===== config.mk =====
export PLATFORM = ihp-sg13g2
export DESIGN_NAME = cache_line_buffer_flat
export DESIGN_NICKNAME = d
export VERILOG_FILES = /design/src/rtl/cache_line_buffer_if.sv /design/src/rtl/cache_line_buffer.sv /design/src/flat_wrapper.sv
export SDC_FILE = /design/constraint.sdc
export NUM_CORES = 1
export LEC_CHECK = 0
export BUFFER_PORTS_ARGS = -buffer_cell sg13g2_buf_4
export CAP_MARGIN = 0
export CORE_MARGIN = 24
export CORE_UTILIZATION = 58
export DETAILED_ROUTE_END_ITERATION = 7
export GPL_TIMING_DRIVEN = 0
export PLACE_DENSITY = 0.81
export SYNTH_ARGS = -nofsm -noshare
export SYNTH_HDL_FRONTEND = slang
export SYNTH_SLANG_ARGS = --single-unit
export TNS_END_PERCENT = 20

===== constraint.sdc =====
create_clock -name CLK -period 2.95 [get_ports CLK]
set_clock_uncertainty 0.1 [all_clocks]
set_input_delay 0.4425 -clock CLK [delete_from_list [all_inputs] [get_ports CLK]]
set_output_delay 0.4425 -clock CLK [all_outputs]
set_load 0.01 [all_outputs]

===== src/rtl/cache_line_buffer_if.sv =====
`default_nettype none
// ============================================================================
// Module   : cache_line_buffer_if
// Purpose  : Bundles the cache line buffer's request, fill, drain and status
//            signals. The DUT connects through the slave modport and the
//            requester/bus side through the master modport.
// Signals  : offset/rd_en/rd_data/rd_valid  - word read port
//            wr_en/wr_data                   - word write port
//            fill_start/mem_data/mem_valid/mem_ready   - line fill
//            drain_start/wb_data/wb_valid/wb_ready     - write-back drain
//            busy/dirty/done                 - status
// Revision : 1.0 - initial release
// ============================================================================
interface cache_line_buffer_if #(
  parameter int WORD_W = 8,
  parameter int WORDS  = 4
);
  localparam int OFFSET_W = $clog2(WORDS);

  logic [OFFSET_W-1:0] offset;
  logic                rd_en;
  logic [WORD_W-1:0]   rd_data;
  logic                rd_valid;
  logic                wr_en;
  logic [WORD_W-1:0]   wr_data;
  logic                fill_start;
  logic [WORD_W-1:0]   mem_data;
  logic                mem_valid;
  logic                mem_ready;
  logic                drain_start;
  logic [WORD_W-1:0]   wb_data;
  logic                wb_valid;
  logic                wb_ready;
  logic                busy;
  logic                dirty;
  logic                done;

  modport slave (
    input  offset, rd_en, wr_en, wr_data, fill_start, mem_data, mem_valid,
           drain_start, wb_ready,
    output rd_data, rd_valid, mem_ready, wb_data, wb_valid, busy, dirty, done
  );

  modport master (
    output offset, rd_en, wr_en, wr_data, fill_start, mem_data, mem_valid,
           drain_start, wb_ready,
    input  rd_data, rd_valid, mem_ready, wb_data, wb_valid, busy, dirty, done
  );
endinterface
`default_nettype wire


===== src/rtl/cache_line_buffer.sv =====
`default_nettype none
// ============================================================================
// Module   : cache_line_buffer
// Purpose  : One cache line of WORDS x WORD_W words. Supports single-word
//            read/write while idle, a line fill from memory (FILL) and a
//            write-back drain (DRAIN), with dirty tracking.
// Ports    : CLK   - clock, rising edge
//            RESET - synchronous active-high reset
//            bus   - cache_line_buffer_if.slave (read/write, fill, drain,
//                    status signals)
// Config   : LINE_BUF_CRIT_FWD_EN - when defined, reads are also serviced
//            during FILL (critical-word forwarding) and DRAIN.
// Revision : 1.0 - initial release
// ============================================================================
module cache_line_buffer #(
  parameter int WORD_W = 8,
  parameter int WORDS  = 4
) (
  input  wire logic           CLK,
  input  wire logic           RESET,
  cache_line_buffer_if.slave  bus
);
  localparam int                  OFFSET_W = $clog2(WORDS);
  localparam logic [OFFSET_W-1:0] C_LAST   = OFFSET_W'(WORDS - 1);

  typedef enum logic [1:0] {
    IDLE  = 2'd0,
    FILL  = 2'd1,
    DRAIN = 2'd2
  } state_t;

  state_t              state_q, state_d;
  logic [OFFSET_W-1:0] beat_q, beat_d;
  logic [WORD_W-1:0]   line_q [WORDS];
  logic [WORD_W-1:0]   line_d [WORDS];
  logic                dirty_q, dirty_d;
  logic [WORD_W-1:0]   rd_data_q, rd_data_d;
  logic                rd_valid_q, rd_valid_d;
  logic                done_q, done_d;
`ifdef LINE_BUF_CRIT_FWD_EN
  logic                pend_valid_q, pend_valid_d;
  logic [OFFSET_W-1:0] pend_off_q, pend_off_d;
`endif

  always_comb begin
    state_d    = state_q;
    beat_d     = beat_q;
    line_d     = line_q;
    dirty_d    = dirty_q;
    rd_data_d  = rd_data_q;
    rd_valid_d = 1'b0;
    done_d     = 1'b0;
`ifdef LINE_BUF_CRIT_FWD_EN
    pend_valid_d = pend_valid_q;
    pend_off_d   = pend_off_q;
`endif

    case (state_q)
      IDLE: begin
        if (bus.fill_start) begin
          state_d = FILL;
          beat_d  = '0;
`ifdef LINE_BUF_CRIT_FWD_EN
          pend_valid_d = 1'b0;
`endif
        end else if (bus.drain_start) begin
          state_d = DRAIN;
          beat_d  = '0;
        end else begin
          // Read samples line_q, so a same-offset write returns the old word.
          if (bus.rd_en) begin
            rd_data_d  = line_q[bus.offset];
            rd_valid_d = 1'b1;
          end
          if (bus.wr_en) begin
            line_d[bus.offset] = bus.wr_data;
            dirty_d            = 1'b1;
          end
        end
      end

      FILL: begin
`ifdef LINE_BUF_CRIT_FWD_EN
        // Serve an outstanding request as its word arrives.
        if (pend_valid_q && bus.mem_valid && (pend_off_q == beat_q)) begin
          rd_data_d    = bus.mem_data;
          rd_valid_d   = 1'b1;
          pend_valid_d = 1'b0;
        end
        // A new request replaces any pending one. Words below beat_q are
        // already in the line; the word at beat_q may be landing right now.
        if (bus.rd_en) begin
          if (bus.offset < beat_q) begin
            rd_data_d    = line_q[bus.offset];
            rd_valid_d   = 1'b1;
            pend_valid_d = 1'b0;
          end else if (bus.mem_valid && (bus.offset == beat_q)) begin
            rd_data_d    = bus.mem_data;
            rd_valid_d   = 1'b1;
            pend_valid_d = 1'b0;
          end else begin
            rd_valid_d   = 1'b0;
            pend_valid_d = 1'b1;
            pend_off_d   = bus.offset;
          end
        end
`endif
        if (bus.mem_valid) begin
          line_d[beat_q] = bus.mem_data;
          beat_d         = beat_q + 1'b1;
          if (beat_q == C_LAST) begin
            state_d = IDLE;
            dirty_d = 1'b0;
            done_d  = 1'b1;
          end
        end
      end

      DRAIN: begin
`ifdef LINE_BUF_CRIT_FWD_EN
        if (bus.rd_en) begin
          rd_data_d  = line_q[bus.offset];
          rd_valid_d = 1'b1;
        end
`endif
        if (bus.wb_ready) begin
          beat_d = beat_q + 1'b1;
          if (beat_q == C_LAST) begin
            state_d = IDLE;
            dirty_d = 1'b0;
            done_d  = 1'b1;
          end
        end
      end

      default: begin
        state_d = IDLE;
        beat_d  = '0;
      end
    endcase
  end

  always_ff @(posedge CLK) begin
    if (RESET) begin
      state_q    <= IDLE;
      beat_q     <= '0;
      dirty_q    <= 1'b0;
      rd_data_q  <= '0;
      rd_valid_q <= 1'b0;
      done_q     <= 1'b0;
      for (int i = 0; i < WORDS; i++) line_q[i] <= '0;
`ifdef LINE_BUF_CRIT_FWD_EN
      pend_valid_q <= 1'b0;
      pend_off_q   <= '0;
`endif
    end else begin
      state_q    <= state_d;
      beat_q     <= beat_d;
      dirty_q    <= dirty_d;
      rd_data_q  <= rd_data_d;
      rd_valid_q <= rd_valid_d;
      done_q     <= done_d;
      for (int i = 0; i < WORDS; i++) line_q[i] <= line_d[i];
`ifdef LINE_BUF_CRIT_FWD_EN
      pend_valid_q <= pend_valid_d;
      pend_off_q   <= pend_off_d;
`endif
    end
  end

  assign bus.rd_data   = rd_data_q;
  assign bus.rd_valid  = rd_valid_q;
  assign bus.mem_ready = (state_q == FILL);
  assign bus.wb_valid  = (state_q == DRAIN);
  // Drain data comes straight from the line, so it holds while stalled.
  assign bus.wb_data   = line_q[beat_q];
  assign bus.busy      = (state_q != IDLE);
  assign bus.dirty     = dirty_q;
  assign bus.done      = done_q;
endmodule
`default_nettype wire


===== src/flat_wrapper.sv =====
// flat-port wrapper written by rule: the top's interface ports become plain ports
module cache_line_buffer_flat 
#(
  parameter int WORD_W = 8,
  parameter int WORDS  = 4
)
  (CLK, RESET, bus_offset, bus_rd_en, bus_wr_en, bus_wr_data, bus_fill_start, bus_mem_data, bus_mem_valid, bus_drain_start, bus_wb_ready, bus_rd_data, bus_rd_valid, bus_mem_ready, bus_wb_data, bus_wb_valid, bus_busy, bus_dirty, bus_done);
  cache_line_buffer_if #(.WORD_W(WORD_W), .WORDS(WORDS)) bus_i ();
  input  wire logic CLK;
  input  wire logic RESET;
  input wire logic [$bits(bus_i.offset)-1:0] bus_offset;
  input wire logic [$bits(bus_i.rd_en)-1:0] bus_rd_en;
  input wire logic [$bits(bus_i.wr_en)-1:0] bus_wr_en;
  input wire logic [$bits(bus_i.wr_data)-1:0] bus_wr_data;
  input wire logic [$bits(bus_i.fill_start)-1:0] bus_fill_start;
  input wire logic [$bits(bus_i.mem_data)-1:0] bus_mem_data;
  input wire logic [$bits(bus_i.mem_valid)-1:0] bus_mem_valid;
  input wire logic [$bits(bus_i.drain_start)-1:0] bus_drain_start;
  input wire logic [$bits(bus_i.wb_ready)-1:0] bus_wb_ready;
  output wire logic [$bits(bus_i.rd_data)-1:0] bus_rd_data;
  output wire logic [$bits(bus_i.rd_valid)-1:0] bus_rd_valid;
  output wire logic [$bits(bus_i.mem_ready)-1:0] bus_mem_ready;
  output wire logic [$bits(bus_i.wb_data)-1:0] bus_wb_data;
  output wire logic [$bits(bus_i.wb_valid)-1:0] bus_wb_valid;
  output wire logic [$bits(bus_i.busy)-1:0] bus_busy;
  output wire logic [$bits(bus_i.dirty)-1:0] bus_dirty;
  output wire logic [$bits(bus_i.done)-1:0] bus_done;
  assign bus_i.offset = bus_offset;
  assign bus_i.rd_en = bus_rd_en;
  assign bus_i.wr_en = bus_wr_en;
  assign bus_i.wr_data = bus_wr_data;
  assign bus_i.fill_start = bus_fill_start;
  assign bus_i.mem_data = bus_mem_data;
  assign bus_i.mem_valid = bus_mem_valid;
  assign bus_i.drain_start = bus_drain_start;
  assign bus_i.wb_ready = bus_wb_ready;
  assign bus_rd_data = bus_i.rd_data;
  assign bus_rd_valid = bus_i.rd_valid;
  assign bus_mem_ready = bus_i.mem_ready;
  assign bus_wb_data = bus_i.wb_data;
  assign bus_wb_valid = bus_i.wb_valid;
  assign bus_busy = bus_i.busy;
  assign bus_dirty = bus_i.dirty;
  assign bus_done = bus_i.done;
  cache_line_buffer #(.WORD_W(WORD_W), .WORDS(WORDS)) u_core (.CLK(CLK), .RESET(RESET), .bus(bus_i));
endmodule

===== ihp-sg13g2_excerpts/config.mk =====
# Excerpt of ihp-sg13g2/config.mk
# The design's config.mk overrides what is set with ?=.
export DONT_USE_CELLS += \
sg13g2_lgcp_1 \
sg13g2_sighold \
sg13g2_slgcp_1 \
sg13g2_dfrbp_2
export IO_PLACER_V ?= Metal2
export IO_PLACER_H ?= Metal3
export CORE_MARGIN ?= 17.5
export PLACE_DENSITY ?= 0.65
export MIN_ROUTING_LAYER    ?= Metal2
export MAX_ROUTING_LAYER    ?= Metal5

===== ihp-sg13g2_excerpts/tech.lef =====
# Excerpt of ihp-sg13g2/lef/sg13g2_tech.lef
LAYER Metal2
  TYPE ROUTING ;
  DIRECTION VERTICAL ;
  PITCH 0.48 ;
  WIDTH 0.20 ;
END Metal2
LAYER Metal3
  TYPE ROUTING ;
  DIRECTION HORIZONTAL ;
  PITCH 0.42 ;
  WIDTH 0.20 ;
END Metal3
LAYER Metal4
  TYPE ROUTING ;
  DIRECTION VERTICAL ;
  PITCH 0.48 ;
  WIDTH 0.20 ;
END Metal4
LAYER Metal5
  TYPE ROUTING ;
  DIRECTION HORIZONTAL ;
  PITCH 0.42 ;
  WIDTH 0.20 ;
END Metal5
# Excerpt of ihp-sg13g2/lef/sg13g2_stdcell.lef
SITE CoreSite
  CLASS CORE ;
  SIZE 0.48 BY 3.78 ;
END CoreSite

===== ihp-sg13g2_excerpts/setRC.tcl =====
# Excerpt of ihp-sg13g2/setRC.tcl
# Resistance in kohm and capacitance in pF, per um of wire. Final timing uses extracted values instead.
set_layer_rc -layer Metal2 -resistance 2.53519E-03 -capacitance 1.69121E-04
set_layer_rc -layer Metal3 -resistance 1.54329E-03 -capacitance 1.82832E-04
set_layer_rc -layer Metal4 -resistance 6.31424E-04 -capacitance 1.66454E-04
set_layer_rc -layer Metal5 -resistance 6.84051E-04 -capacitance 8.57431E-05
set_wire_rc -signal -resistance 2.07259E-03 -capacitance 1.73072E-04
set_wire_rc -clock -resistance 2.48603E-03 -capacitance 1.44812E-04

===== ihp-sg13g2_excerpts/cells.lib =====
/* Parts of the Liberty data used for synthesis and timing (excerpt, values as in the source). It
   holds, for a selection of cell families, the type with the most instances after synthesis (run
   1). It also covers part of the worst setup path after layout (run 1). Some of that path's arcs
   have their delay table, in full. Other cells, attributes and tables are omitted. */
/* ihp-sg13g2/lib/sg13g2_stdcell_typ_1p20V_25C.lib */
library (sg13g2_stdcell_typ_1p20V_25C) {
  delay_model : table_lookup;
  capacitive_load_unit (1,pf);
  leakage_power_unit : "1pW";
  time_unit : "1ns";
  voltage_unit : "1V";
  nom_temperature : 25;
  nom_voltage : 1.2;
  operating_conditions (sg13g2_stdcell_typ_1p20V_25C) {
    process : 1;
    temperature : 25;
    voltage : 1.2;
  }
  lu_table_template (TIMING_DELAY_7x7ds1) {
    variable_1 : input_net_transition;
    variable_2 : total_output_net_capacitance;
  }
  cell (sg13g2_a221oi_1) {
    area : 14.5152;
    cell_leakage_power : 157.856;
    pin (Y) {
      direction : "output";
      function : "!((A1*A2)+(B1*B2)+C1)";
    }
    pin (A1) {
      direction : "input";
      capacitance : 0.00296655;
    }
    pin (A2) {
      direction : "input";
      capacitance : 0.00300247;
    }
    pin (B1) {
      direction : "input";
      capacitance : 0.00292453;
    }
    pin (B2) {
      direction : "input";
      capacitance : 0.00302059;
    }
    pin (C1) {
      direction : "input";
      capacitance : 0.0028559;
    }
  }
  cell (sg13g2_buf_1) {
    area : 7.2576;
    pin (X) {
      direction : "output";
      function : "A";
      timing () {
        related_pin : "A";
        timing_sense : positive_unate;
        timing_type : combinational;
        cell_rise (TIMING_DELAY_7x7ds1) {
          index_1 ("0.0186, 0.0966, 0.174, 0.3294, 0.6408, 1.263, 2.5074");
          index_2 ("0.001, 0.0234, 0.039, 0.0648, 0.108, 0.18, 0.3");
          values ( \
            "0.0497009, 0.115315, 0.158891, 0.230819, 0.350969, 0.551218, 0.884669", \
            "0.0829743, 0.149228, 0.192875, 0.26469, 0.385024, 0.585176, 0.91895", \
            "0.103788, 0.170779, 0.214343, 0.286279, 0.406452, 0.606907, 0.940268", \
            "0.132908, 0.202704, 0.246186, 0.317797, 0.437829, 0.63809, 0.971759", \
            "0.172056, 0.249008, 0.292117, 0.363637, 0.483223, 0.683356, 1.01661", \
            "0.224761, 0.315172, 0.358203, 0.429152, 0.5489, 0.747993, 1.08054", \
            "0.295565, 0.406667, 0.45348, 0.525325, 0.64542, 0.845755, 1.1786" \
          );
        }
      }
    }
    pin (A) {
      direction : "input";
      capacitance : 0.00226339;
    }
  }
  cell (sg13g2_dfrbpq_1) {
    area : 48.9888;
    cell_leakage_power : 510.516;
    pin (Q) {
      direction : "output";
      function : "IQ";
    }
    pin (CLK) {
      direction : "input";
      capacitance : 0.00276968;
    }
    pin (D) {
      direction : "input";
      capacitance : 0.00141962;
    }
    pin (RESET_B) {
      direction : "input";
      capacitance : 0.00508666;
    }
    ff (IQ,IQN) {
      clear : "RESET_B'";
      clocked_on : "CLK";
      next_state : "D";
    }
  }
  cell (sg13g2_inv_8) {
    area : 18.144;
    pin (Y) {
      direction : "output";
      function : "!(A)";
      timing () {
        related_pin : "A";
        timing_sense : negative_unate;
        timing_type : combinational;
        cell_rise (TIMING_DELAY_7x7ds1) {
          index_1 ("0.0186, 0.0966, 0.174, 0.3294, 0.6408, 1.263, 2.5074");
          index_2 ("0.001, 0.1872, 0.312, 0.5184, 0.864, 1.44, 2.4");
          values ( \
            "0.0163317, 0.0846279, 0.12808, 0.199868, 0.319812, 0.520044, 0.853016", \
            "0.0300496, 0.127015, 0.172225, 0.244338, 0.364367, 0.565383, 0.897713", \
            "0.0366033, 0.160663, 0.211124, 0.285928, 0.406703, 0.606652, 0.940107", \
            "0.0441293, 0.212411, 0.276005, 0.363332, 0.492021, 0.694798, 1.02802", \
            "0.0523154, 0.28743, 0.373348, 0.487656, 0.642536, 0.864862, 1.20697", \
            "0.0593359, 0.384414, 0.507394, 0.663035, 0.869787, 1.14378, 1.53119", \
            "0.062054, 0.504316, 0.679407, 0.904246, 1.1909, 1.56416, 2.05753" \
          );
        }
      }
    }
    pin (A) {
      direction : "input";
      capacitance : 0.0224507;
    }
  }
  cell (sg13g2_nand2_1) {
    area : 7.2576;
    cell_leakage_power : 81.2456;
    pin (Y) {
      direction : "output";
      function : "!(A*B)";
    }
    pin (A) {
      direction : "input";
      capacitance : 0.00288593;
    }
    pin (B) {
      direction : "input";
      capacitance : 0.00297812;
    }
  }
  cell (sg13g2_nor3_1) {
    area : 9.072;
    cell_leakage_power : 95.0841;
    pin (Y) {
      direction : "output";
      function : "!(A+B+C)";
    }
    pin (A) {
      direction : "input";
      capacitance : 0.00301098;
    }
    pin (B) {
      direction : "input";
      capacitance : 0.00302226;
    }
    pin (C) {
      direction : "input";
      capacitance : 0.00289876;
    }
  }
}

* Word level (Yosys, flattened, before mapping)
Cells that the tools add are included.
W data, S select, Z words.
** Operators by class
- Bitwise operators :: 5
- Multiplexer cells :: 40
- $lt $le $gt $ge :: 4
- $add $sub $neg :: 1
- Reductions and logical operators :: 11
- Equal/unequal tests :: 9
** Operator list (number)
- $mux W32 :: 4
- $bwmux W32 :: 2
- $pmux W32 S2 :: 1
- $mux W8 :: 6
- $bmux W8 S2 :: 2
- $demux W8 S2 :: 2
- $mux W2 :: 9
- $pmux W2 S3 :: 2
- $mux W1 :: 10
- $ne A2 B2 Y1 const B :: 5
- $ge A3 B3 Y1 const B :: 2
- $lt A3 B1 Y1 const B :: 2
- $not A2 Y3 :: 2
- $reduce_and A6 Y1 :: 1
- $reduce_and A5 Y1 :: 1
- $eq A2 B2 Y1 const B :: 2
- $reduce_and A4 Y1 :: 1
- $reduce_bool A2 Y1 :: 2
- $reduce_or A4 Y1 :: 1
- $ne A3 B3 Y1 const B :: 1
- $not A1 Y1 :: 3
- $pmux W1 S3 :: 1
- $reduce_and A3 Y1 :: 1
- $reduce_bool A3 Y1 :: 1
- other kinds (5) :: 6
** Storage, ports and cells
- Bits in registers :: 47
- Output and inout bits :: 22

* Logic depth before layout (Yosys ltp)
Gate-level depths: netlist (run 1).
- Word-level depth :: 10
- Gate-level depth with buffers :: 9

* Worst setup path after synthesis (run 1)
OpenSTA, ideal clock, no wires.
- Kind :: input -> register
- From :: input bus_offset[0]
- To :: register u_core.line_q[3] (netlist name)
- Setup slack :: 1.608 ns
- Arrival :: 1.117 ns
- Path buffers :: 2
- Cell stages on the path :: 6
- Cells stage by stage :: buf_4 > nand2_2 > or4_1 > buf_4 > a221oi_1 > nor3_1
** Between the ends
- Longest elaborated chain between the ends :: 10
- Elaborated cells on any way between the ends :: 11
** RTL lines
- start: declaration :: line flat_wrapper.sv:11 : input wire logic [$bits(bus_i.offset)-1:0] bus_offset;
- $not A2 Y3 (implied by the code) (*) :: line cache_line_buffer.sv:76 : line_d[bus.offset] = bus.wr_data;
- $ge A3 B3 Y1 (implied by the code) / $lt A3 B1 Y1 (equally long branches) :: line cache_line_buffer.sv:76
- $logic_and A1 B1 Y1 (implied by the code) :: line cache_line_buffer.sv:76
- $mux W8 (implied by the code) :: line cache_line_buffer.sv:76
- $demux W8 S2 (*) :: line cache_line_buffer.sv:76
- $bwmux W32 (*) :: line cache_line_buffer.sv:76
- $mux W32 (*) :: line cache_line_buffer.sv:75 : if (bus.wr_en) begin
- $mux W32 (*) :: line cache_line_buffer.sv:66 : end else if (bus.drain_start) begin
- $mux W32 (*) :: line cache_line_buffer.sv:60 : if (bus.fill_start) begin
- $pmux W32 S2 (*) :: line cache_line_buffer.sv:58 : case (state_q)
- end: declaration :: line cache_line_buffer.sv:34 : logic [WORD_W-1:0] line_q [WORDS];
Every way passes the cells marked *; elsewhere a longest branch is shown, timed or not. The select of a mux whose other input is x is not followed.
A chain may end at the register's enable or synchronous reset.

* Final worst setup path (run 1)
- From :: register u_core.state_q[1]
- To :: output bus_mem_ready
** Between the ends
- Longest elaborated chain between the ends :: 1
** RTL lines
- start: declaration :: line cache_line_buffer.sv:32 : state_t state_q, state_d;
- start signal: assignment :: line cache_line_buffer.sv:157 : state_q <= state_d;
- $eq A2 B1 Y1 :: line cache_line_buffer.sv:173 : assign bus.mem_ready = (state_q == FILL);
- end: declaration :: line flat_wrapper.sv:22 : output wire logic [$bits(bus_i.mem_ready)-1:0] bus_mem_ready;
No other way between the ends.

* The excerpt's cells in the synthesized netlist (run 1)
** Cells by type
- nor3_1 :: number 92, total area 834.6 um2
- dfrbpq_1 :: number 47, total area 2302.5 um2
- a221oi_1 :: number 33, total area 479.0 um2
- nand2_1 :: number 17, total area 123.4 um2
- buf_1 :: number 11, total area 79.8 um2
- inv_8 :: number 1, total area 18.1 um2
- other types (31) :: number 128, total area 1968.5 um2
- total :: number 329, total area 5806.0 um2

* Cell delays on the worst setup path of the routed design (run 1)
Loads are pin plus wire capacitance. Wire resistance can move a delay away from a plain table lookup.
** Start of the path
- Kind :: register -> output
- Launch clock arrival :: 0.2356 ns
** Arc by arc
- dfrbpq_1 :: pins CLK to Q, edge in and out rise to fall, wire delay to the input 0.0000 ns, input slew 0.0518 ns, fanout 1, output load 0.0089 pF, cell delay 0.1896 ns
- buf_8 :: pins A to X, edge in and out fall to fall, wire delay to the input 0.0000 ns, input slew 0.0361 ns, fanout 3, output load 0.0131 pF, cell delay 0.0756 ns
- buf_1 :: pins A to X, edge in and out fall to fall, wire delay to the input 0.0001 ns, input slew 0.0211 ns, fanout 8, output load 0.0326 pF, cell delay 0.1293 ns
- nand2b_2 :: pins A_N to Y, edge in and out fall to fall, wire delay to the input 0.0003 ns, input slew 0.1063 ns, fanout 1, output load 0.0092 pF, cell delay 0.1443 ns
- buf_8 :: pins A to X, edge in and out fall to fall, wire delay to the input 0.0000 ns, input slew 0.0528 ns, fanout 6, output load 0.0519 pF, cell delay 0.0971 ns
- inv_8 :: pins A to Y, edge in and out fall to rise, wire delay to the input 0.0006 ns, input slew 0.0346 ns, fanout 8, output load 0.0437 pF, cell delay 0.0360 ns
- buf_16 :: pins A to X, edge in and out rise to rise, wire delay to the input 0.0002 ns, input slew 0.0313 ns, fanout 3, output load 0.0237 pF, cell delay 0.0666 ns
- buf_1 :: pins A to X, edge in and out rise to rise, wire delay to the input 0.0002 ns, input slew 0.0204 ns, fanout 8, output load 0.0534 pF, cell delay 0.1989 ns
- buf_4 :: pins A to X, edge in and out rise to rise, wire delay to the input 0.0007 ns, input slew 0.2219 ns, fanout 3, output load 0.0169 pF, cell delay 0.1695 ns
- buf_1 :: pins A to X, edge in and out rise to rise, wire delay to the input 0.0002 ns, input slew 0.0426 ns, fanout 8, output load 0.0474 pF, cell delay 0.1924 ns
- buf_4 :: pins A to X, edge in and out rise to rise, wire delay to the input 0.0007 ns, input slew 0.1977 ns, fanout 1, output load 0.0125 pF, cell delay 0.1587 ns
** At the end point
- Arrival :: 1.6968 ns
- Data required time :: 2.4075 ns
- Setup slack :: 0.7107 ns

==> results.cfg, run 1 <==
[status]
outcome = completed

[pwr]
powerDensity_nw_per_um2 = 194
max-vdd-ir-drop_uv = 2250
power_leakage_nw = 191

[worst_setup_path]
r2r_start = u_core.state_q[1]
start_kind = flop
crit_path_end_kind = output port
rrSetupSlack_ns = 1.14
path_class = reg2out
cp.arrival_ns = 1.70
rr_worst_depth = 12
critPathMaxFanout = 8
critPathLaunch = u_core.state_q[1]
worstPathRequired_ns = 2.41
r2r_end = u_core.line_q[28]

[logic_synthesis]
synth_xor_area_frac = 0
synth-simple-area-share = 0.270
ys_types = 37
synth_compound_area_frac = 0.116
ys_seq_area_frac = 0.397
synth_mux_area_frac = 0.108
synth_area_um2 = 5810
synth_ff_type = dfrbpq_1
synth_seq_cells = 47
ys_warn_count = 1
netlist_instances = 329
synth_comb_area_leader = simple AND/OR/NAND/NOR gates
avgSynthCellArea_um2 = 17.6

[sta]
max_clock_freq_mhz = 447
final.min_clock_period_ns = 2.24
setup_viol = 0
slew_headroom = 0.789
tns_ns = 0
final-max-slew-violation-count = 0
hold_viol_final = 0
setup_ws_ns = 0.711
drv_fanout = 0
post-route-period-util = 0.759
worstMarginPinSlew_ns = 0.530
rsz0062_at_grt = false

[clock_network]
clk_latency_ns = 0.24
cts_hold_buffers = 0
cts_tree = done
cts_made_buffers = 9
cts_max_path_buffers = 2
h-tree-depth = 3
cts_setup_buffers = 0
clock_sinks = 47
cts_resized = 0
path_clk_slew_ns = 0.05
cts-root-buf = buf_4

[floorplan]
io-pin-count = 48
start_util = 0.615
die_area_um2 = 21900
die_w_um = 148
core.rowCount = 25
die_height_um = 148
nWellTaps = 0
core_um2 = 9430

[cells_and_area]
antenna_cells = 0
fin_area_um2 = 7090
fin_util = 0.751
final_cells = 452
drive_gt1_frac = 0.204
mostFrequentLayoutCells = nor3_1 (92), buf_4 (62), dfrbpq_1 (47), tiehi (47)
syn_to_final_growth_pct = 22.1
final_common_cell = nor3_1
fin_nets = 479

[placed_design]
postPlaceCellArea_um2 = 6950
place_inst = 442
place_congestion = 0.532
post-place-ws_ns = 0.810
dpl.hpwl_um = 11100
portBuffers = 45

[routing]
vias = 3186
drt-wirelength-per-cell_um = 32.3
drc_errors = 0
dr.pass1.iters = 5
wl_metal4_um = 1670
wl_metal2_um = 6690
ant_nets = 0
wl_metal3_um = 6020
viasPerCell = 7.05
drtIter0Drc = 437
highest_layer = Metal5
finalWirelength_um = 14600

[global_routing]
grt.overflow.total = 0
grt.total_usage = 0.0951
grt_pass1_wl_um = 22600
grt_pass1_vias = 3136
grt_max_degree = 9
antenna_found_initial = 0

[run]
drv_cap = 0

[min_path]
min-delay-start = u_core.bus.rd_data[2]
min_path_type = reg2reg
holdPathStages = 2
min_to = u_core.bus.rd_data[2]
-- through the flow --
stage	hold slack, ns	power (mW)
floorplan	0.203	1.05
finish	0.203	1.38
CTS	0.203	1.38
global placement	0.188	1.12
detailed placement	0.190	1.13
global route	0.229	1.43
-- report_power, final --
group,switching (mW),internal [mW]
Clock,0.138,0.113
Combinational,0.115,0.114
Sequential,0.00940,0.886
Total,0.262,1.11
-- metal layers --
metal	vias up	global-route usage
Metal1	1515	-
Metal2	1406	0.238
Metal3	248	0.140
Metal4	17	0.0157
Metal5	-	0
-- worst max path at each step --
stage                             to  slack [ns]
global placement    u_core.line_q[2]        1.22
CTS                    bus_mem_ready        0.72
global route           bus_mem_ready        0.61
floorplan           u_core.line_q[3]        1.61
detailed placement  u_core.line_q[5]        0.81
finish                 bus_mem_ready        0.71
-- synthesized netlist by cell type, types with 2 or more instances --
cell type | count | share of area
a21o_1 | 3 | 0.0066
buf_4 | 8 | 0.020
nand4_1 | 4 | 0.0075
buf_16 | 2 | 0.016
o21ai_1 | 4 | 0.0063
a22oi_1 | 2 | 0.0037
nand2_1 | 17 | 0.021
nand2b_1 | 4 | 0.0063
inv_1 | 11 | 0.010
a221oi_1 | 33 | 0.083
nor2_2 | 2 | 0.0038
nor4_2 | 5 | 0.019
a21oi_1 | 11 | 0.017
mux4_1 | 16 | 0.11
and2_1 | 4 | 0.0063
nor2_1 | 5 | 0.0063
buf_8 | 7 | 0.028
nand3_1 | 4 | 0.0063
nand2_2 | 2 | 0.0038
dfrbpq_1 | 47 | 0.40
nor2b_1 | 5 | 0.0078
buf_1 | 11 | 0.014
nor3_1 | 92 | 0.14
buf_2 | 7 | 0.011
and3_1 | 9 | 0.020
or4_1 | 3 | 0.0075
-- state kept, by name (all words and copies together) (netlist names) --
register	cells
u_core.beat_q	2
u_core.bus.dirty	1
u_core.bus.done	1
u_core.bus.rd_data	8
u_core.bus.rd_valid	1
u_core.line_q	32
u_core.state_q	2
-- final cells by class --
class                   count  area, µm²
multi-input cells         231       2870
fillers                   432       2350
flip-flops and latches     47       2300
repair buffers             67        813
plain buffers              36        530
tie cells                  47        341
clock buffers               9        131
inverters                  14       96.2
clock inverters             1       5.44
-- cell families after synthesis --
| kind of cell | after synthesis |
|---|---|
| compound gates | 53 |
| mux | 17 |
| simple gates | 161 |
| other cells | 1 |
| flops | 47 |
| buf+inv | 50 |
-- critical path, cell delays in order, from the launching register on --
cell and delay [ns]:
dfrbpq_1 0.19, buf_8 0.08, buf_1 0.13, nand2b_2 0.14, buf_8 0.10, inv_8 0.04, buf_16 0.07, buf_1 0.20
buf_4 0.17, buf_1 0.19, buf_4 0.16
(Power assumes the default switching activity.)
==> run 2, diff against run 1 <==
- ABC_AREA: unset -> 1
- CORE_UTILIZATION: 58 -> 53
- PLACE_DENSITY: 0.81 -> 0.79
- clock period: 2.95 -> 1.8 ns (I/O delays scaled with it)
==> run 2 against run 1 <==
  * Via count is 7.2% higher
  * Synthesized cell count rose by 36%
  * Highest routed layer unchanged
  * Largest power group unchanged
  * Cell count is 28% higher
  * Sequential share of layout area up 0.11 points
==> results.cfg, run 2 <==
[cells_and_area]
fin_nets = 605
mostFrequentLayoutCells = nor2_1 (106), nand2_1 (72), buf_4 (60)
fillCellCount = 510
drive_gt1_frac = 0.157
antenna_cells = 0
max_flop_register = u_core.line_q
largest_register_ffs = 32
syn_to_final_growth_pct = 24.9
final_common_cell = nor2_1
final_cells = 578

[global_routing]
grt_max_degree = 9
grt.overflow.total = 0
grt_pass1_vias = 3375
antenna_found_initial = 0
grt.total_usage = 0.0880
grt_pass1_wl_um = 22900

[floorplan]
start_util = 0.558
die_w_um = 151
core_um2 = 10100
die_area_um2 = 22900
io-pin-count = 48
die_height_um = 151
core.rowCount = 26
nWellTaps = 0

[logic_synthesis]
ys_warn_count = 1
synth_area_um2 = 5660
synth_mux_area_frac = 0
synth_comb_area_leader = simple AND/OR/NAND/NOR gates
synth_top_area_frac = 0.407
yosysMostFrequentCell = nor2_1
ys_seq_area_frac = 0.407
synth.area.top_cells = dfrbpq_1 (41%), nor2_1 (14%), nand2_1 (9.2%)
netlist_instances = 446
synth-simple-area-share = 0.428
avgSynthCellArea_um2 = 12.7
ys_types = 23
synthTopCellsByCount = nor2_1 (106), nand2_1 (72), dfrbpq_1 (47)
synth_ff_type = dfrbpq_1
yosysTopAreaCell = dfrbpq_1
synth_seq_cells = 47
synth_xor_area_frac = 0
synth_compound_area_frac = 0.109

[routing]
viasPerCell = 5.91
finalWirelength_um = 14700
vias = 3415
drt-wirelength-per-cell_um = 25.5
drtIter0Drc = 317
dr.pass1.iters = 4
ant_nets = 0
drc_errors = 0

[worst_setup_path]
cp.arrival_ns = 1.32
worstPathRequired_ns = 1.43
crit_family = buffers and inverters
cpPeakStageDelay_ns = 0.25
crit_path_end_kind = output port
critPathMaxFanout = 8
crit_top_cell = inv_1
crit_chain = inv_1, nand2_2, buf_1, inv_1, a22oi_1, nand2_1, buf_4
start_kind = flop
path_class = reg2out
critPathLaunch = u_core.beat_q[1]
slowest_stage = dfrbpq_1
r2r_start = u_core.state_q[0]
cp_num_buf_inv = 4

[clock_network]
cts_max_path_buffers = 2
path_clk_slew_ns = 0.05
clock_sinks = 47
cts-root-buf = buf_4
clk_latency_ns = 0.23
cts_tree = done
cts_made_buffers = 9
h-tree-depth = 3

[sta]
hold_viol_final = 0
max_clock_freq_mhz = 593
setup_viol = 0
final-max-slew-violation-count = 0
post-route-period-util = 0.937
final.min_clock_period_ns = 1.69
worstMarginPinSlew_ns = 0.263
setup_ws_ns = 0.113
drv_fanout = 0
slew_headroom = 0.895
rsz0062_at_grt = false

[min_path]
min-delay-start = RESET
min_path_type = in2reg

[placed_design]
post-place-ws_ns = -0.151
place_congestion = 0.487
place_inst = 566
dpl.hpwl_um = 11700
portBuffers = 47

[pwr]
max-vdd-ir-drop_uv = 4070
powerDensity_nw_per_um2 = 398
power_leakage_nw = 233

[status]
outcome = completed

[run]
drv_cap = 0
[run 2: worst reg2reg max path, stage by stage, from the launching register on]
cell	delay (ns)
dfrbpq_1	0.24
nor2_1	0.10
nand2_1	0.07
nand2_1	0.09
nor3_1	0.11
buf_4	0.13
buf_2	0.15
buf_2	0.12
buf_1	0.18
nand3_1	0.17
nand2_1	0.07
nor2b_1	0.03
[run 2: metrics by stage]
stage          total power [mW]   util  TNS, ns  area [µm²]  hold slack [ns]
3_3_place_gp               2.32  0.658        0        6670            0.198
5_1_grt                    2.94  0.697        0        7070           0.0658
3_5_place_dp               2.38  0.677    -1.68        6870            0.199
6_report                   2.81  0.697        0        7070           0.0828
2_1_floorplan              2.08      -        0        5990            0.196
4_1_cts                    2.80  0.693        0        7030           0.0743
[run 2: cells by family (layout without fill, tap and decap cells)]
| logic type | count (synthesis) | in the layout |
|---|---|---|
| buffers and inverters | 37 | 123 |
| AOI/OAI and AO/OA | 61 | 61 |
| DFF | 47 | 47 |
| other | 1 | 47 |
| and+or+nand+nor | 300 | 300 |
[run 2: per-layer routing]
layer,GRT usage,wire [µm]
Metal2,0.211,6590
Metal3,0.140,6770
Metal4,0.0106,1370
Metal5,0,5
[run 2: final cells by class]
class                      instances  area, µm²  share of cell area
clock buffer                       9        131              0.0185
timing repair buffer              76        938               0.133
tie                               47        341              0.0483
buffer                            17        176              0.0249
clock inverter                     1       5.44            0.000770
inverter                          20        134              0.0190
multi-input combinational        361       3040               0.430
sequential                        47       2300               0.326
[run 2: path summary, 6_finish.rpt]
| check | to | slack, ns | cells past startpoint |
|---|---|---|---|
| worst max-delay path | bus_wb_data[4] | 0.11 | 7 |
| worst min-delay path | u_core.state_q[0] | 0.08 | 2 |
| worst max register to register | u_core.line_q[10] | 0.13 | 11 |
| worst min register to register | u_core.bus.dirty | 0.21 | 2 |
[run 2: power by group]
part           internal, mW  switching [mW]
clock                 0.186           0.229
sequential             1.56          0.0610
combinational         0.340           0.436
[run 2: what timing repair did]
| action | 4_1_cts | 5_1_grt |
|---|---|---|
| pin swaps | 0 | 1 |
| cloned | 0 | 0 |
| hold buffers | 0 | 0 |
| setup buffers | 1 | 1 |
| setup endpoints to repair | 8 | 28 |
| resized for setup | 1 | 5 |
==> run 3, diff against run 2 <==
- CORE_MARGIN: 24 -> unset
- RECOVER_POWER: unset -> 25
==> run 3 against run 2 <==
  * Combinational power is 4.1% lower
  * Via count is 0.20% lower
  * Register-to-register slack hardly changed
  * Clock power is 2% lower
  * Maximum frequency is 1.6% higher
  * Count of clock-buffer cells in the layout stayed put
  * Highest routed layer unchanged
==> results.cfg, run 3 (synthesis gave the netlist of run 2 again) <==
[status]
outcome = completed

[routing]
drt-wirelength-per-cell_um = 24.3
viasPerCell = 5.91
dr.pass1.iters = 4
vias = 3408
wl_metal2_um = 7000
ant_nets = 0
drtIter0Drc = 329
finalWirelength_um = 14000
wl_metal4_um = 1180
drc_errors = 0
wl_metal3_um = 5840

[cells_and_area]
mostFrequentLayoutCells = nor2_1 (106), nand2_1 (72), buf_4 (48)
fin_area_um2 = 6980
final_cells = 577
max_flop_register = u_core.line_q
drive_gt1_frac = 0.125
fin_nets = 604
antenna_cells = 0
final_common_cell = nor2_1
syn_to_final_growth_pct = 23.4
largest_register_ffs = 32

[sta]
rsz0062_at_grt = false
drv_fanout = 0
post-route-period-util = 0.923
final.min_clock_period_ns = 1.66
final-max-slew-violation-count = 0
hold_viol_final = 0
setup_viol = 0
max_clock_freq_mhz = 602
slew_headroom = 0.901
worstMarginPinSlew_ns = 0.248

[floorplan]
start_util = 0.560
core.rowCount = 26
core_um2 = 10100
die_w_um = 138
die_area_um2 = 19100
nWellTaps = 0
die_height_um = 138
io-pin-count = 48

[placed_design]
place_congestion = 0.496
dpl.hpwl_um = 11300
portBuffers = 47
postPlaceCellArea_um2 = 6870
place_inst = 566

[global_routing]
busiest_layer = Metal2
gr-usage-metal4 = 0.00682
grt.overflow.total = 0
grt_pass1_vias = 3440
grt.total_usage = 0.104
grt_max_degree = 9
grt_pass1_wl_um = 22500
use_metal3 = 0.151
antenna_found_initial = 0
gr-usage-metal2 = 0.276

[pwr]
p_comb_frac = 0.268
internal-power_mw = 2.07
seqPwrFrac = 0.585
power_leakage_nw = 219
p_sw_frac = 0.254
powerDensity_nw_per_um2 = 397
max-vdd-ir-drop_uv = 5090
pwr-share-clk = 0.147
p_switching_mw = 0.704

[worst_setup_path]
cpPeakStageDelay_ns = 0.23
crit_path_end_kind = flop
cp_num_buf_inv = 7
crit_family = buffers and inverters
crit_top_cell = buf_1
worstPathRequired_ns = 1.81
critPathMaxFanout = 8
path_class = in2reg
cp.arrival_ns = 1.67
slowest_stage = buf_1
crit_chain = buf_4, inv_4, nor2_2, buf_1, inv_4, buf_1, a22oi_1, buf_4, buf_1, nand2_2, nand2b_1, nor2b_1
start_kind = primary input

[clock_network]
cts_tree = done
cts-root-buf = buf_4
clock_sinks = 47
cts_max_path_buffers = 2
cts_made_buffers = 9
path_clk_slew_ns = 0.05
h-tree-depth = 3
clk_latency_ns = 0.23

[min_path]
min_path_type = in2reg

[run]
drv_cap = 0
==> run 3: layer usage <==
| layer | share of wire | up-vias |
|---|---|---|
| Metal3 | 0.42 | 201 |
| Metal5 | 0.0011 | - |
| Metal2 | 0.50 | 1502 |
| Metal4 | 0.084 | 2 |
| Metal1 | - | 1703 |
==> run 3: repair_timing <==
item                       4_1_cts  5_1_grt
hold buffers                     0        0
pin swaps                        0        1
resized for setup                1        4
setup buffers                    0        1
setup endpoints to repair        2       15
==> run 3: through the flow <==
stage                     hold WS (ns)  worst slack, ns  power [mW]   util  setup TNS (ns)
after detailed placement         0.207          -0.0962        2.37  0.680          -0.814
after global routing            0.0752          0.00881        2.90  0.691               0
final                           0.0874            0.138        2.77  0.691               0
after CTS                       0.0795           0.0691        2.78  0.694               0
after floorplan                  0.196            0.655        2.08      -               0
after global placement           0.193            0.337        2.31  0.661               0
==> run 3: layout make-up <==
| type | count | area [µm²] |
|---|---|---|
| clock inverter | 1 | 5.44 |
| buffer | 17 | 156 |
| fill | 569 | 3120 |
| inverter | 20 | 134 |
| tie | 47 | 341 |
| sequential | 47 | 2300 |
| timing repair buffer | 75 | 873 |
| multi-input combinational | 361 | 3040 |
| clock buffer | 9 | 131 |
==> run 3: path summary, 6_finish.rpt <==
path	start	endpoint	slack, ns	depth (start not counted)
setup / recovery	bus_offset[1]	u_core.line_q[14]	0.14	12
hold / removal	RESET	u_core.bus.dirty	0.09	2
setup reg to reg	u_core.beat_q[1]	u_core.line_q[24]	0.14	11
hold reg to reg	u_core.bus.dirty	u_core.bus.dirty	0.21	2
==> run 3: power groups by stage <==
stage               combinational [mW]  sequential (mW)  clock (mW)
detailed placement               0.734             1.64           0
floorplan                        0.462             1.62           0
CTS                              0.739             1.62       0.416
global route                     0.822             1.63       0.450
global placement                 0.678             1.63           0
finish                           0.744             1.62       0.407
